===== config.mk =====
export PLATFORM = ihp-sg13g2
export DESIGN_NAME = mem_lsu
export DESIGN_NICKNAME = d
export VERILOG_FILES = /design/src/rtl/mem_lsu.sv
export SDC_FILE = /design/constraint.sdc
export NUM_CORES = 1
export LEC_CHECK = 0
export BUFFER_PORTS_ARGS = -buffer_cell sg13g2_buf_2
export CORE_MARGIN = 24
export CORE_UTILIZATION = 55
export CTS_CLUSTER_SIZE = 7
export DETAILED_ROUTE_END_ITERATION = 8
export GPL_TIMING_DRIVEN = 0
export MAX_ROUTING_LAYER = Metal4
export PLACE_DENSITY = 0.89
export SKIP_CTS_REPAIR_TIMING = 1
export SYNTH_ARGS = -nofsm -noshare
export SYNTH_HDL_FRONTEND = slang
export SYNTH_SLANG_ARGS = --single-unit

===== constraint.sdc =====
create_clock -name clock -period 1.7 [get_ports clock]
set_input_delay 0.085 -clock clock [delete_from_list [all_inputs] [get_ports clock]]
set_output_delay 0.085 -clock clock [all_outputs]
set_load 0.05 [all_outputs]

===== src/rtl/mem_lsu.sv =====
// mem_lsu: load/store unit between a request/response handshake and a byte-addressed
// memory port with combinational read and clock-edge write.
// Aligned accesses take one memory cycle. Misaligned HALF/WORD accesses are split
// into byte accesses, unless LSU_ALIGN_TRAP_EN is defined, in which case they fault.
// Ports:
//   clock, reset                  clock, synchronous active-low reset
//   req_valid/req_ready           request handshake (ready only when idle)
//   req_addr, req_wdata           byte address, right-aligned store data
//   req_params                    read_unsigned, access_size, op
//   resp_valid/resp_ready         response handshake, payload held while stalled
//   resp_rdata, resp_fault        extended load data (0 for stores), fault flag
//   mem_address, mem_data_in,     memory request (op READ and zeros when not accessing)
//   mem_params, mem_data_out      and combinational read data
// Config macro: LSU_ALIGN_TRAP_EN (misaligned requests fault instead of being split).

package mem_lsu_pkg;
    localparam int unsigned XLEN = 32;

    typedef enum logic [1:0] {
        SIZE_BYTE = 2'b00,
        SIZE_HALF = 2'b01,
        SIZE_WORD = 2'b10,
        SIZE_RSVD = 2'b11
    } access_size_t;

    typedef enum logic {
        OP_READ  = 1'b0,
        OP_WRITE = 1'b1
    } mem_op_t;

    typedef struct packed {
        logic         read_unsigned;
        access_size_t access_size;
        mem_op_t      op;
    } mem_params_t;
endpackage

module mem_lsu
    import mem_lsu_pkg::*;
(
    input  logic            clock,
    input  logic            reset,
    input  logic            req_valid,
    output logic            req_ready,
    input  logic [XLEN-1:0] req_addr,
    input  logic [XLEN-1:0] req_wdata,
    input  mem_params_t     req_params,
    output logic            resp_valid,
    input  logic            resp_ready,
    output logic [XLEN-1:0] resp_rdata,
    output logic            resp_fault,
    output logic [XLEN-1:0] mem_address,
    output logic [XLEN-1:0] mem_data_in,
    output mem_params_t     mem_params,
    input  logic [XLEN-1:0] mem_data_out
);
    typedef enum logic [1:0] {
        ST_IDLE   = 2'd0,
        ST_ACCESS = 2'd1,
        ST_RESP   = 2'd2
    } state_t;

    state_t          state_q, state_d;
    logic [XLEN-1:0] addr_q, addr_d;
    logic [XLEN-1:0] wdata_q, wdata_d;
    logic [XLEN-1:0] buf_q, buf_d;
    logic [XLEN-1:0] rdata_q, rdata_d;
    mem_params_t     params_q, params_d;
    logic [1:0]      cnt_q, cnt_d;
    logic            fault_q, fault_d;
    logic            split_q, split_d;

    logic            misaligned_c;
    logic            fault_req_c;
    logic            done_c;
    logic [1:0]      last_cnt_c;
    logic [XLEN-1:0] assembled_c;

    // Zero/sign extension of the assembled load value.
    function automatic logic [XLEN-1:0] extend(input logic [XLEN-1:0] v, input mem_params_t p);
        logic [XLEN-1:0] r;
        r = v;
        if (p.access_size == SIZE_BYTE) begin
            r = p.read_unsigned ? XLEN'(v[7:0]) : {{(XLEN-8){v[7]}}, v[7:0]};
        end else if (p.access_size == SIZE_HALF) begin
            r = p.read_unsigned ? XLEN'(v[15:0]) : {{(XLEN-16){v[15]}}, v[15:0]};
        end
        return r;
    endfunction

    // Alignment check of the incoming request; BYTE is always aligned.
    assign misaligned_c = ((req_params.access_size == SIZE_HALF) && req_addr[0]) ||
                          ((req_params.access_size == SIZE_WORD) && (req_addr[1:0] != 2'b00));

`ifdef LSU_ALIGN_TRAP_EN
    assign fault_req_c = (req_params.access_size == SIZE_RSVD) || misaligned_c;
`else
    assign fault_req_c = (req_params.access_size == SIZE_RSVD);
`endif

    // Index of the final byte in a split access: 1 for HALF, 3 for WORD.
    assign last_cnt_c = (params_q.access_size == SIZE_HALF) ? 2'd1 : 2'd3;

    assign req_ready  = (state_q == ST_IDLE);
    assign resp_valid = (state_q == ST_RESP);
    assign resp_rdata = rdata_q;
    assign resp_fault = fault_q;

    // Next-state, memory-port drive and load assembly.
    always_comb begin
        state_d     = state_q;
        addr_d      = addr_q;
        wdata_d     = wdata_q;
        buf_d       = buf_q;
        rdata_d     = rdata_q;
        params_d    = params_q;
        cnt_d       = cnt_q;
        fault_d     = fault_q;
        split_d     = split_q;
        done_c      = 1'b0;
        assembled_c = '0;
        mem_address = '0;
        mem_data_in = '0;
        mem_params  = '{read_unsigned: 1'b0, access_size: SIZE_BYTE, op: OP_READ};

        unique case (state_q)
            ST_IDLE: begin
                if (req_valid) begin
                    addr_d   = req_addr;
                    wdata_d  = req_wdata;
                    params_d = req_params;
                    cnt_d    = 2'd0;
                    buf_d    = '0;
                    rdata_d  = '0;
                    fault_d  = fault_req_c;
                    split_d  = misaligned_c;
                    state_d  = fault_req_c ? ST_RESP : ST_ACCESS;
                end
            end
            ST_ACCESS: begin
                if (split_q) begin
                    mem_address = addr_q + XLEN'(cnt_q);
                    mem_data_in = XLEN'(wdata_q[{cnt_q, 3'b000} +: 8]);
                    mem_params  = '{read_unsigned: 1'b1, access_size: SIZE_BYTE, op: params_q.op};
                    assembled_c = buf_q;
                    assembled_c[{cnt_q, 3'b000} +: 8] = mem_data_out[7:0];
                    buf_d       = assembled_c;
                    cnt_d       = cnt_q + 2'd1;
                    done_c      = (cnt_q == last_cnt_c);
                end else begin
                    mem_address = addr_q;
                    mem_data_in = wdata_q;
                    mem_params  = '{read_unsigned: 1'b1, access_size: params_q.access_size,
                                    op: params_q.op};
                    assembled_c = mem_data_out;
                    buf_d       = assembled_c;
                    done_c      = 1'b1;
                end
                if (done_c) begin
                    state_d = ST_RESP;
                    rdata_d = (params_q.op == OP_WRITE) ? '0 : extend(assembled_c, params_q);
                end
            end
            ST_RESP: begin
                if (resp_ready) begin
                    state_d = ST_IDLE;
                end
            end
            default: state_d = ST_IDLE;
        endcase

        // No memory activity on the edge that applies reset, so an aborted store stops at once.
        if (!reset) begin
            mem_address = '0;
            mem_data_in = '0;
            mem_params  = '{read_unsigned: 1'b0, access_size: SIZE_BYTE, op: OP_READ};
        end
    end

    // State register with synchronous active-low reset.
    always_ff @(posedge clock) begin
        if (!reset) begin
            state_q  <= ST_IDLE;
            addr_q   <= '0;
            wdata_q  <= '0;
            buf_q    <= '0;
            rdata_q  <= '0;
            params_q <= '{read_unsigned: 1'b0, access_size: SIZE_BYTE, op: OP_READ};
            cnt_q    <= 2'd0;
            fault_q  <= 1'b0;
            split_q  <= 1'b0;
        end else begin
            state_q  <= state_d;
            addr_q   <= addr_d;
            wdata_q  <= wdata_d;
            buf_q    <= buf_d;
            rdata_q  <= rdata_d;
            params_q <= params_d;
            cnt_q    <= cnt_d;
            fault_q  <= fault_d;
            split_q  <= split_d;
        end
    end
endmodule


== Word level (Yosys, flattened, before mapping) ==
Cells that the tools add are included.

* Logic and storage cells: 71
* Bits in registers: 138
* Bits of input ports: 104

* Shifts and indexed selects: 3
* Reductions and logical operators: 12
* Eq/ne operators: 11
* Multiplexer cells: 31
* Add/subtract/negate cells: 3

{| class="wikitable"
|+ Operators with widths
! operator !! count
|-
| two-way mux 32 bit || 14
|-
| one-hot mux 32 bit (2 select lines) || 2
|-
| adder 32 x 2 -> 32 bit || 1
|-
| bitwise mux 32 bit || 1
|-
| variable shift 8 x 7 -> 32 bit, first input constant || 1
|-
| indexed part select 32 x 6 -> 8 bit || 1
|-
| indexed part select 8 x 7 -> 32 bit || 1
|-
| two-way mux 2 bit || 7
|-
| AND reduction 3 bit || 3
|-
| two-way mux 4 bit || 2
|-
| negation 5 -> 7 bit || 1
|-
| == test 2 x 1 -> 1 bit, second input constant || 3
|-
| == test 2 bit, second input constant || 3
|-
| inequality test 2 bit, second input constant || 3
|-
| one-hot mux 2 bit (3 select lines) || 1
|-
| logical NOT 2 bit || 2
|-
| one-hot mux 2 bit (2 select lines) || 1
|-
| AND reduction 2 bit || 2
|-
| nonzero test 2 bit || 2
|-
| two-way mux 3 bit || 1
|-
| adder 2 x 1 -> 2 bit, second input constant || 1
|-
| == test 2 bit || 1
|-
| logical AND 1 bit || 2
|-
| two-way mux 1 bit || 2
|-
| 2 further kinds || 2
|}

== Longest topological paths before layout ==
Gate-level depths: netlist (run 1).

* Word-level depth: 10
* Mapped depth: 9
* Depth with buffers taken out: 5

== Least setup slack after synthesis (run 1) ==
OpenSTA, ideal clock, no wires.

* Path kind: register to output
* From: reg addr_q[20]
* To: out mem_address[31]
* Cell stages (with the launch flop): 9
* Path buffers: 3
* Data required time: 1.615 ns
* Path slack: 0.273 ns
* Arrival: 1.342 ns
* Cell sequence: dfrbpq_1 buf_8 and4_1 buf_2 and4_1 buf_2 nand4_1 or3_1 a21oi_1

* Word-level cells in the longest chain between the ends: 4

{| class="wikitable"
|+ Ends and longest elaborated chain
! what !! line !! text
|-
| from (decl) || 64 || <nowiki>logic [XLEN-1:0] addr_q, addr_d;</nowiki>
|-
| from (signal assigned) || 194 || <nowiki>addr_q <= addr_d;</nowiki>
|-
| adder 32 x 2 -> 32 bit || 142 || <nowiki>mem_address = addr_q + XLEN'(cnt_q);</nowiki>
|-
| two-way mux 32 bit || 141 || <nowiki>if (split_q) begin</nowiki>
|-
| two-way mux 32 bit || 126 || <nowiki>unique case (state_q)</nowiki>
|-
| two-way mux 32 bit || 173 || <nowiki>if (!reset) begin</nowiki>
|-
| to (decl) || 52 || <nowiki>output logic [XLEN-1:0] mem_address,</nowiki>
|}

No other way between the ends.

== Final worst setup path (run 1) ==
* From: reg addr_q[15]
* To: out mem_address[22]

Same word-level chain as after synthesis.

==> reports/results.env, run 1 <==
RESULT_OF_THE_RUN='finished with violations'
VIOLATED_CHECKS='fanout limit, setup timing'
FLOORPLAN.INITIALDENSITY_PCT=56.75
SYN_TO_FINAL_GROWTH_PCT=51.38
CLOCKBUFFERDEPTH=3
FINISH.INSTANCE_AREA_UM2=22320
CLOCK-SKEW-FINAL_NS=0.02437
PRE_REPAIR_DR_ITERATION_COUNT=5
GRT_OVERFLOW=0
DP.CELLS=1342
PLACE_CONGESTION=0.7261
POSTROUTEANTENNANETS=0
LAYOUT.FILLER_CELLS=734
VIA_COUNT=10400
SYNTHESIS.YOSYS.WARNINGS=1
SETUP_REPAIR_AFTER_GLOBAL_ROUTING_MISSED_ITS_MARGIN='yes'
POSTSYNTHREGISTERBITS=138
FF2FF_PATH_DEPTH=9
SETUP.REG_TO_REG.WORST_SLACK_NS=-0.04
FINAL_CELLS=1523
NUMBER_OF_DIFFERENT_LIBRARY_CELLS_IN_THE_POST_SYNTHESIS_NETLIST=35
DRC=0
TIMING.CRITICAL_PATH.REQUIRED_NS=1.62
MAX_SLEW_VIOLATIONS=0
YOSYS_MOST_USED_DFF='sg13g2_dfrbpq_1'
TIMING.CRITICAL_PATH.TO_TYPE='output port'
DIE-WIDTH_UM=211.8
CLOCKROOTBUFFER='sg13g2_buf_8'
DIODES=0
SYNTHCELLS=930
GLOBALROUTETOTALUTIL_PCT=16.93
PORT_BUFFERS=204
LAYOUT_COMMONEST_CELL='sg13g2_buf_2'
DIE_H_UM=211.8
GRT_ANTENNA_BEFORE_REPAIR=0
ROUTE.FINAL.WIRE_LENGTH_UM=55770
GRT_PASS1_WL_UM=62290
MOST_FREQUENT_CELLS_IN_THE_LAYOUT='175 x sg13g2_buf_2, 152 x sg13g2_buf_1, 138 x sg13g2_tiehi, 132 x sg13g2_dfrbpq_1, 121 x sg13g2_nand2_1'
SYNTH_SIMPLE_GATE_AREA_SHARE_PCT=26.60
TAP_CELL_COUNT=0
IOS=207
MAX-CAP-VIOLATIONS=0
DIE_AREA_UM2=44840
PEAK_CLOCK_FREQUENCY_SUPPORTED_BY_TIMING_MHz=469.2
TIMING.CRITICAL_PATH.FANOUT_MAX=6
SLEW_HEADROOM_PCT=87.11
REPORT.FINAL.SETUP_VIOL=33
POST_SYNTH_XOR_AREA_FRACTION_PCT=2.165
HOLD_PATH.CLASS='in -> reg'
AVGVIACOUNTPERCELL=6.829
CRITPATHLAUNCHTYPE='flop'
CELLLEAKAGEPOWER_nW=478.5
GRT_START_MAX_NET_PINS=17
CTS_BUFFERS=49
CLKTRANSATPATHREGS_NS=0.03
CRITICAL_PATH_ARRIVAL_NS=2.05
DPL-INSTANCE-AREA_UM2=18110
FIRST_ITER_VIOLATIONS=1221
HPWLAFTERDP_UM=32370
TOTAL_POWER_PER_UNIT_CELL_AREA_nW_PER_UM2=441.9
WORST-SLEW-PIN-TRANSITION_NS=0.3231
CLK-INSERTION-DELAY-LATE_NS=0.38
WORST_IR_DROP_VDD_uV=10400
TIMING.CRITICAL_PATH.FROM='addr_q[15]'
FINISH.NET_COUNT=1619
PERIOD_MINUS_SLACK_NS=2.131
REG2REG_TO='wdata_q[11]'
CTS_HTREE_LEVELS=5
FINAL.PERIOD_UTILIZATION_PCT=125.4
SETUP.WORST_PATH.END='mem_address[22]'
TIMING.HOLD.WS_NS=0.01322
DRIVE_ABOVE_1_SHARE_PCT=23.51
FP-ROW-COUNT=42
TRITONCTS_CLOCK_TREE='done'
FIRST_GLOBAL_VIAS=8504
POST_SYNTH_INSTANCE_AREA_UM2=14750
DRV_FANOUT=1
WS_PATH_TYPE='reg -> out'
SYNTH_COMB_AREA_LEADER='simple AND/OR/NAND/NOR gates'
HOLD_VIOLATIONS=0
DRT-WIRELENGTH-PER-CELL_UM=36.62
CORE_AREA_UM2=25990
YOSYS-MUX-AREA-FRACTION_PCT=7.997
SYNTH-SEQ-AREA-SHARE_PCT=45.84
WORSTREG2REGSTART='state_q[1]'
FINALWORSTSETUPSLACK_NS=-0.4311
SYNTH_COMPOUND_GATE_AREA_SHARE_PCT=11.00
SYN-MEAN-INSTANCE-AREA_UM2=15.86
CTS.SINK_COUNT=138
## where the power goes
| part | total [mW] | switching (mW) | internal [mW] |
|---|---|---|---|
| sequential | 4.71 | 0.0972 | 4.61 |
| clock | 4.10 | 1.29 | 2.81 |
| combinational | 1.06 | 0.619 | 0.440 |
| total | 9.87 | 2.01 | 7.86 |
## cell usage after synthesis (7+ instances only)
cell             count  area, um^2
sg13g2_nor2_1       42       304.8
sg13g2_dfrbpq_1    138        6760
sg13g2_xnor2_1      18       261.3
sg13g2_nor2b_1      13       117.9
sg13g2_a22oi_1      15       162.7
sg13g2_inv_1        12       65.32
sg13g2_nand3_1      80       725.8
sg13g2_nand3b_1     28       355.6
sg13g2_nand4_1      37       402.8
sg13g2_buf_1        59       428.2
sg13g2_nor4_1        9       97.98
sg13g2_nand2_1     125       907.2
sg13g2_a21o_1       25       317.5
sg13g2_buf_2        22       199.6
sg13g2_a21oi_1      85       771.1
sg13g2_and2_1       64       580.6
sg13g2_o21ai_1      36       326.6
sg13g2_mux2_1       65        1179
sg13g2_or3_1        12       152.4
sg13g2_buf_4         7       101.6
## worst max-delay path, cell delays in order, from the launching register on
cell and delay (ns):
sg13g2_dfrbpq_1 0.26, sg13g2_and4_2 0.24, sg13g2_buf_8 0.10, sg13g2_nand3_1 0.18, sg13g2_nor4_2 0.34, sg13g2_nand3_1 0.22
sg13g2_mux2_1 0.22, sg13g2_buf_8 0.11
## metrics by stage
stage	util (%)	power (mW)	setup TNS [ns]	worst slack [ns]
detailed placement	69.68	5.512	-0.8886	-0.1064
floorplan	-	5.185	0	0.2727
global route	85.91	10.07	-8.800	-0.4357
global placement	67.70	5.434	0	0.3053
CTS	75.68	9.513	-17.97	-0.5077
finish	85.91	9.866	-3.768	-0.4311
## metal layers
| layer | vias to the layer above | global-route usage, % | wire length [um] |
|---|---|---|---|
| Metal5 | - | - | 0 |
| Metal4 | 0 | 1.026 | 9969 |
| Metal3 | 1142 | 18.08 | 20520 |
| Metal2 | 4870 | 31.35 | 25280 |
| Metal1 | 4388 | - | - |
## cell families (layout without fill, tap and decap cells)
group / after synthesis / in the layout
and+or+nand+nor: 434 / 434
AOI/OAI and AO/OA: 164 / 164
DFF: 138 / 138
buffers and inverters: 106 / 562
muxes: 65 / 65
xor gates and xnor gates: 22 / 22
other: 1 / 138
## area by class of cell
class	instances	area, um^2	share of cell area (%)
flip-flops and latches	138	6771	30.33
repair buffers	401	4786	21.44
tie cells	138	1002	4.486
multi-input cells	685	7216	32.32
clock buffers	49	1504	6.738
clock inverters	10	54.43	0.2438
inverters	12	67.13	0.3007
plain buffers	90	923.5	4.137
## registers in the layout, summed over array words and instances, names as in the netlist
| name | cells |
|---|---|
| resp_rdata | 32 |
| split_q | 1 |
| resp_fault | 1 |
| cnt_q | 2 |
| state_q | 2 |
| buf_q | 32 |
| params_q | 4 |
| addr_q | 32 |
| wdata_q | 32 |
## worst min-delay path by stage
stage                                 from     endpoint  slack, ns  cells after the start
after detailed placement     req_wdata[13]  wdata_q[13]       0.26                      3
after global routing      mem_data_out[20]    buf_q[20]      -0.03                      3
after global placement        req_addr[17]   addr_q[17]       0.26                      3
after floorplan            mem_data_out[7]     buf_q[7]       0.18                      2
after CTS                     req_addr[23]   addr_q[23]      -0.14                      3
final                      mem_data_out[2]     buf_q[2]       0.01                      3
No activity file was read; power rests on OpenSTA's default activity.
==> run 2, diff against run 1 <==
--- a/config.mk
+++ b/config.mk
@@ -6,6 +6,7 @@
 export NUM_CORES = 1
 export LEC_CHECK = 0
 export BUFFER_PORTS_ARGS = -buffer_cell sg13g2_buf_2
+export CORE_ASPECT_RATIO = 1.75
 export CORE_MARGIN = 24
 export CORE_UTILIZATION = 55
 export CTS_CLUSTER_SIZE = 7
==> run 2 against run 1 <==
The run still ends with fanout limit, setup timing unresolved; via count is 1.4% lower; combinational power hardly changed; wire length is 1.0% lower; clock skew is 0.016 ns lower; final cell count is 1.4% lower; final area is 0.68% lower; fmax is 6.8% higher.
==> reports/results.env, run 2 (synthesis gave the netlist of run 1 again) <==
IOS=207  # unchanged
DIE-WIDTH_UM=171.8  # -19%
LAYOUT_COMMONEST_CELL='sg13g2_buf_2'
SETUP_TNS_NS=-3.429  # +0.3390 ns
PERIOD_MINUS_SLACK_NS=1.996  # -0.1354 ns
SETUP.WORST_PATH.END='mem_address[29]'
PLACE_CONGESTION=0.6908  # -4.9%
CTS_BUFFERS=49  # unchanged
SYN_TO_FINAL_GROWTH_PCT=50.34
RESULT_OF_THE_RUN='finished with violations'
VIA_COUNT=10254  # -1.4%
FP-ROW-COUNT=56  # +33%
LAYOUT.CORE_UTILIZATION_PCT=84.91  # -1.0 points
CLKTRANSATPATHREGS_NS=0.03  # about the same
TAP_CELL_COUNT=0  # unchanged
TIMING.HOLD.WORST_PATH_DEPTH=4  # +1
CRITPATHLAUNCHTYPE='flop'
FINALWORSTSETUPSLACK_NS=-0.2957  # +0.1354 ns
CTS_HTREE_LEVELS=5  # unchanged
WORST_IR_DROP_VDD_uV=10710  # +2.9%
GROUTE.LAYER.METAL4.USAGE_PCT=1.686  # +0.66 points
ROUTE.FINAL.WIRE_LENGTH_UM=55190  # -1.0%
DRT-WIRELENGTH-PER-CELL_UM=36.74  # +0.35%
AVGVIACOUNTPERCELL=6.827  # about the same
PRE_REPAIR_DR_ITERATION_COUNT=5  # unchanged
CRIT_PATH_MAX_INCR_DELAY_NS=0.23  # -0.11 ns
HOLD_START='mem_data_out[15]'
POSTROUTEANTENNANETS=0  # unchanged
LAYOUT.FILLER_CELLS=748  # +1.9%
FLOORPLAN.INITIALDENSITY_PCT=56.48  # -0.28 points
CLOCKROOTBUFFER='sg13g2_buf_8'
TIMING.CRITICAL_PATH.FANOUT_MAX=8  # +2
HOLD_PATH.CLASS='in -> reg'
GLOBAL_ROUTE.PEAK_USAGE_LAYER='Metal2'
DRV_FANOUT=1  # unchanged
GLOBALROUTEMETAL3UTIL_PCT=16.43  # -1.7 points
DIODES=0  # unchanged
PEAK_CLOCK_FREQUENCY_SUPPORTED_BY_TIMING_MHz=501.1  # +6.8%
CLK-INSERTION-DELAY-LATE_NS=0.37  # about the same
FINAL_CELLS=1502  # -1.4%
CELLLEAKAGEPOWER_nW=494.1  # +3.2%
GRT_OVERFLOW=0  # unchanged
PORT_BUFFERS=204  # unchanged
SLEW_HEADROOM_PCT=88.28  # +1.2 points
HPWLAFTERDP_UM=33060  # +2.1%
CLOCKBUFFERDEPTH=3  # unchanged
REPORT.FINAL.SETUP_VIOL=30  # -9.1%
TRITONCTS_CLOCK_TREE='done'
WORST-SLEW-PIN-TRANSITION_NS=0.2940  # -0.02914 ns
POWER.TOTAL_mW=9.877  # +0.11%
TIMING.CRITICAL_PATH.FROM='addr_q[3]'
DPL-INSTANCE-AREA_UM2=18090  # about the same
TIMING.CRITICAL_PATH.REQUIRED_NS=1.62  # about the same
MAX_SLEW_VIOLATIONS=0  # unchanged
USE_METAL2_PCT=34.07  # +2.7 points
DRC=0  # unchanged
WORSTPATHCELLLIST='and2_2 > nand4_1 > buf_2 > buf_2 > buf_8 > nor4_2 > nand3b_1 > a21oi_2 > buf_8'
FIRST_ITER_VIOLATIONS=1198  # -1.9%
HOLD_VIOLATIONS=0  # unchanged
GRT_ANTENNA_BEFORE_REPAIR=0  # unchanged
VIOLATED_CHECKS='fanout limit, setup timing'
FINISH.INSTANCE_AREA_UM2=22170  # -0.68%
TOTAL_POWER_PER_UNIT_CELL_AREA_nW_PER_UM2=445.5  # +0.80%
CRITICAL_PATH_ARRIVAL_NS=1.91  # -0.14 ns
DIE_AREA_UM2=45460  # +1.4%
FINISH.NET_COUNT=1598  # -1.3%
SETUP_REPAIR_AFTER_GLOBAL_ROUTING_MISSED_ITS_MARGIN='yes'
MOST_FREQUENT_CELLS_IN_THE_LAYOUT='181 x sg13g2_buf_2, 138 x sg13g2_tiehi, 131 x sg13g2_buf_1, 127 x sg13g2_dfrbpq_1, 121 x sg13g2_nand2_1'
CLOCK-SKEW-FINAL_NS=0.008643  # -0.01573 ns
GRT_PASS1_WL_UM=62870  # +0.92%
DIE_H_UM=264.6  # +25%
WS_PATH_TYPE='reg -> out'
WORST_PATH_MAX_DELAY_CELL='sg13g2_nor4_2'
TIMING.CRITICAL_PATH.TO_TYPE='output port'
CORE_AREA_UM2=26110  # +0.49%
MAX-CAP-VIOLATIONS=0  # unchanged
FF2FF_PATH_DEPTH=9  # unchanged
PRE_CTS_SLACK_NS=-0.1093  # -0.002882 ns
DP.CELLS=1340  # -0.15%
WORSTREG2REGSTART='state_q[0]'
TIMING.HOLD.WS_NS=0.02525  # +0.01203 ns
DRIVE_ABOVE_1_SHARE_PCT=24.70  # +1.2 points
GRT_START_MAX_NET_PINS=17  # unchanged
GLOBALROUTETOTALUTIL_PCT=17.32  # +0.39 points
FIRST_GLOBAL_VIAS=8274  # -2.7%
CTS.SINK_COUNT=138  # unchanged
REG2REG_TO='addr_q[22]'
SETUP.REG_TO_REG.WORST_SLACK_NS=-0.09  # -0.05 ns
FINAL.PERIOD_UTILIZATION_PCT=117.4  # -8.0 points
[run 2: per-layer routing]
metal	up-vias	wire, um
Metal5	-	0
Metal3	1155	19780
Metal4	0	10210
Metal2	4766	25190
Metal1	4333	-
[run 2: area by class of cell]
cell class	instances	area, um^2	area share, %
Buffer	88	863.7	3.895
Clock buffer	49	1504	6.784
Clock inverter	10	54.43	0.2455
Inverter	12	67.13	0.3028
Multi-Input combinational cell	685	7261	32.75
Sequential cell	138	6780	30.58
Tie cell	138	1002	4.517
Timing Repair Buffer	382	4639	20.92
[run 2: worst min-delay path by stage]
stage / end / slack [ns]
after global placement: addr_q[15] / 0.26
after detailed placement: addr_q[3] / 0.26
final: buf_q[15] / 0.03
after global routing: buf_q[15] / -0.0005
after CTS: wdata_q[19] / -0.13
after floorplan: buf_q[7] / 0.18
[run 2: worst max-delay path, delay by kind of cell, from the launching register on]
| kind | cells | cell delay (ns) |
|---|---|---|
| DFF | 1 | 0.20 |
| buffers and inverters | 4 | 0.50 |
| and+or+nand+nor | 4 | 0.72 |
| AOI/OAI and AO/OA | 1 | 0.12 |
[run 2: where the power goes]
group	internal, mW	switching (mW)
combinational	0.433	0.621
sequential	4.61	0.0983
clock	2.81	1.31
==> run 3, diff against run 2 <==
--- a/config.mk
+++ b/config.mk
@@ -14,6 +14,7 @@
 export GPL_TIMING_DRIVEN = 0
 export MAX_ROUTING_LAYER = Metal4
 export PLACE_DENSITY = 0.89
+export RECOVER_POWER = 25
 export SKIP_CTS_REPAIR_TIMING = 1
 export SYNTH_ARGS = -nofsm -noshare
 export SYNTH_HDL_FRONTEND = slang
==> constraint.sdc (replaced) <==
create_clock -name clock -period 1.9 [get_ports clock]
set_input_delay 0.095 -clock clock [delete_from_list [all_inputs] [get_ports clock]]
set_output_delay 0.095 -clock clock [all_outputs]
set_load 0.05 [all_outputs]
==> run 3 against run 2 <==
The run still ends with fanout limit, setup timing unresolved; die area unchanged; setup slack got worse by 0.0043 ns; clock skew decreased by 0.0013 ns; sequential power decreased by 11%; first-iteration DRC count increased by 4.7%; utilization decreased by 2.9 points; wire length decreased by 3.8%; critical path type unchanged; highest routed layer unchanged.
==> reports/results.env, run 3 (synthesis gave the netlist of run 1 again) <==
PORT_BUFFERS=204  # unchanged
PERIOD_MINUS_SLACK_NS=2.200
TOTAL_POWER_PER_UNIT_CELL_AREA_nW_PER_UM2=409.7  # -8.0%
PRE_REPAIR_DR_ITERATION_COUNT=5  # unchanged
HOLD_START='mem_data_out[0]'
FIRST_ITER_VIOLATIONS=1254  # +4.7%
FIRST_GLOBAL_VIAS=8274  # unchanged
AVGVIACOUNTPERCELL=6.748  # -1.1%
CLOCK-SKEW-FINAL_NS=0.007378  # -0.001264 ns
VIOLATED_CHECKS='fanout limit, setup timing'
CTS_BUFFERS=49  # unchanged
DRIVE_ABOVE_1_SHARE_PCT=19.45  # -5.3 points
TAP_CELL_COUNT=0  # unchanged
DIE-WIDTH_UM=171.8  # unchanged
GRT_ANTENNA_BEFORE_REPAIR=0  # unchanged
TIMING.CRITICAL_PATH.REQUIRED_NS=1.80  # +0.18 ns
MAX-CAP-VIOLATIONS=0  # unchanged
WORST_PATH_MOST_REPEATED_CELL='sg13g2_buf_2'
REG2REG_TO='wdata_q[28]'
CLK-INSERTION-DELAY-LATE_NS=0.37  # about the same
CLOCKBUFFERDEPTH=3  # unchanged
FLOORPLAN.INITIALDENSITY_PCT=56.48  # unchanged
DP.CELLS=1340  # unchanged
WS_PATH_TYPE='reg -> out'
TIMING.CRITICAL_PATH.FANOUT_MAX=8  # unchanged
WORSTPATHCELLLIST='buf_2 > buf_4 > nand4_1 > buf_2 > buf_2 > buf_2 > nor4_1 > xnor2_1 > nor2_1 > buf_4'
RESULT_OF_THE_RUN='finished with violations'
SETUP.REG_TO_REG.WORST_SLACK_NS=0.12  # +0.21 ns
LAYOUT_COMMONEST_CELL='sg13g2_buf_1'
GRT_PASS1_WL_UM=62870  # unchanged
DIE_AREA_UM2=45460  # unchanged
ROUTE.FINAL.WIRE_LENGTH_UM=53080  # -3.8%
CTS_HTREE_LEVELS=5  # unchanged
FP-ROW-COUNT=56  # unchanged
CLKTRANSATPATHREGS_NS=0.03  # about the same
FINAL_CELLS=1491  # -0.73%
SLEW_HEADROOM_PCT=87.61  # -0.66 points
GRT_OVERFLOW=0  # unchanged
WORST_IR_DROP_VDD_uV=8179  # -24%
CPLARGESTDELAYFAMILY='buffers and inverters'
IOS=207  # unchanged
WORST_PATH_MAX_DELAY_CELL='sg13g2_nor4_1'
CTS.SINK_COUNT=138  # unchanged
CRIT_PATH_MAX_INCR_DELAY_NS=0.32  # +0.09 ns
MOST_FREQUENT_CELLS_IN_THE_LAYOUT='165 x sg13g2_buf_1, 159 x sg13g2_buf_2, 138 x sg13g2_tiehi, 136 x sg13g2_dfrbpq_1, 125 x sg13g2_nand2_1'
HOLD_PATH.CLASS='in -> reg'
SETUP_REPAIR_AFTER_GLOBAL_ROUTING_MISSED_ITS_MARGIN='yes'
TIMING.HOLD.WORST_PATH_DEPTH=3  # -1
REPORT.FINAL.SETUP_VIOL=20  # -33%
HOLD_EP='buf_q[0]'
DRV_FANOUT=1  # unchanged
GRT_START_MAX_NET_PINS=17  # unchanged
CRITICAL_PATH_ARRIVAL_NS=2.10  # +0.19 ns
DIODES=0  # unchanged
DIE_H_UM=264.6  # unchanged
TRITONCTS_CLOCK_TREE='done'
TIMING.CRITICAL_PATH.TO_TYPE='output port'
PEAK_CLOCK_FREQUENCY_SUPPORTED_BY_TIMING_MHz=454.6
DRT-WIRELENGTH-PER-CELL_UM=35.60  # -3.1%
WORST_PATH_BUF_INV=6  # +2
MAX_SLEW_VIOLATIONS=0  # unchanged
CELLLEAKAGEPOWER_nW=509.5  # +3.1%
CRITPATHLAUNCHTYPE='flop'
WORSTREG2REGSTART='state_q[0]'
FINAL.PERIOD_UTILIZATION_PCT=115.8
WORST-SLEW-PIN-TRANSITION_NS=0.3106  # +0.01661 ns
FF2FF_PATH_DEPTH=10  # +1
CORE_AREA_UM2=26110  # unchanged
HPWLAFTERDP_UM=33060  # unchanged
HOLD_VIOLATIONS=0  # unchanged
VIA_COUNT=10062  # -1.9%
DRC=0  # unchanged
PLACE_CONGESTION=0.6908  # unchanged
GLOBALROUTETOTALUTIL_PCT=17.32  # unchanged
POSTROUTEANTENNANETS=0  # unchanged
FINALWORSTSETUPSLACK_NS=-0.3000  # -0.004291 ns
SYN_TO_FINAL_GROWTH_PCT=45.28
CLOCKROOTBUFFER='sg13g2_buf_8'
LAYOUT.CORE_UTILIZATION_PCT=82.05  # -2.9 points
FINISH.NET_COUNT=1587  # -0.69%
run 3: power by group:
| part | total, mW | switching, mW | internal (mW) |
|---|---|---|---|
| Clock | 3.67 | 1.16 | 2.51 |
| Combinational | 0.898 | 0.537 | 0.362 |
| Sequential | 4.21 | 0.0859 | 4.12 |
| Total | 8.78 | 1.78 | 6.99 |
run 3: final cells by class:
cell class	instances	area [um^2]
Multi-Input combinational cell	685	7123
Clock buffer	49	1504
Clock inverter	10	54.43
Timing Repair Buffer	367	4066
Tie cell	138	1002
Inverter	12	67.13
Fill cell	850	4688
Sequential cell	138	6764
Buffer	92	843.7
run 3: how the worst max path moves through the flow:
| stage | startpoint | cells past startpoint | endpoint |
|---|---|---|---|
| 2_1_floorplan | addr_q[20] | 8 | mem_address[31] |
| 6_report | split_q | 10 | mem_address[27] |
| 4_1_cts | cnt_q[0] | 10 | mem_address[0] |
| 3_5_place_dp | cnt_q[0] | 10 | mem_address[0] |
| 5_1_grt | addr_q[2] | 9 | mem_address[27] |
| 3_3_place_gp | cnt_q[0] | 7 | mem_address[0] |
run 3: worst register-to-register path: stages (launching register included):
cell and delay (ns):
sg13g2_dfrbpq_1 0.19, sg13g2_buf_8 0.09, sg13g2_nor2_1 0.03, sg13g2_buf_1 0.17, sg13g2_nand2_1 0.09, sg13g2_buf_1 0.14, sg13g2_buf_1 0.24, sg13g2_buf_1 0.20
sg13g2_buf_1 0.26, sg13g2_nand2_1 0.11, sg13g2_a21oi_1 0.11
run 3: per-stage QoR:
| step | area (um^2) | total power [mW] | worst slack, ns | hold slack (ns) | TNS [ns] |
|---|---|---|---|---|---|
| after floorplan | 15740 | 4.639 | 0.4627 | 0.1885 | 0 |
| after global placement | 17590 | 4.863 | 0.4910 | 0.2691 | 0 |
| after detailed placement | 18090 | 4.933 | 0.08074 | 0.2724 | 0 |
| after CTS | 19650 | 8.541 | -0.3446 | -0.1160 | -7.304 |
| after global routing | 21420 | 8.959 | -0.3072 | -0.0001295 | -3.354 |
| final | 21420 | 8.777 | -0.3000 | 0.01685 | -1.348 |
run 3: per-layer routing:
layer / GRT usage, % / wire [um] / part of all wire [%] / up-vias
Metal4: 1.686 / 9520 / 18 / 0
Metal2: 34.07 / 24200 / 46 / 4636
Metal1: - / - / - / 4317
Metal3: 16.43 / 19350 / 36 / 1109
Metal5: - / 0 / 0 / -
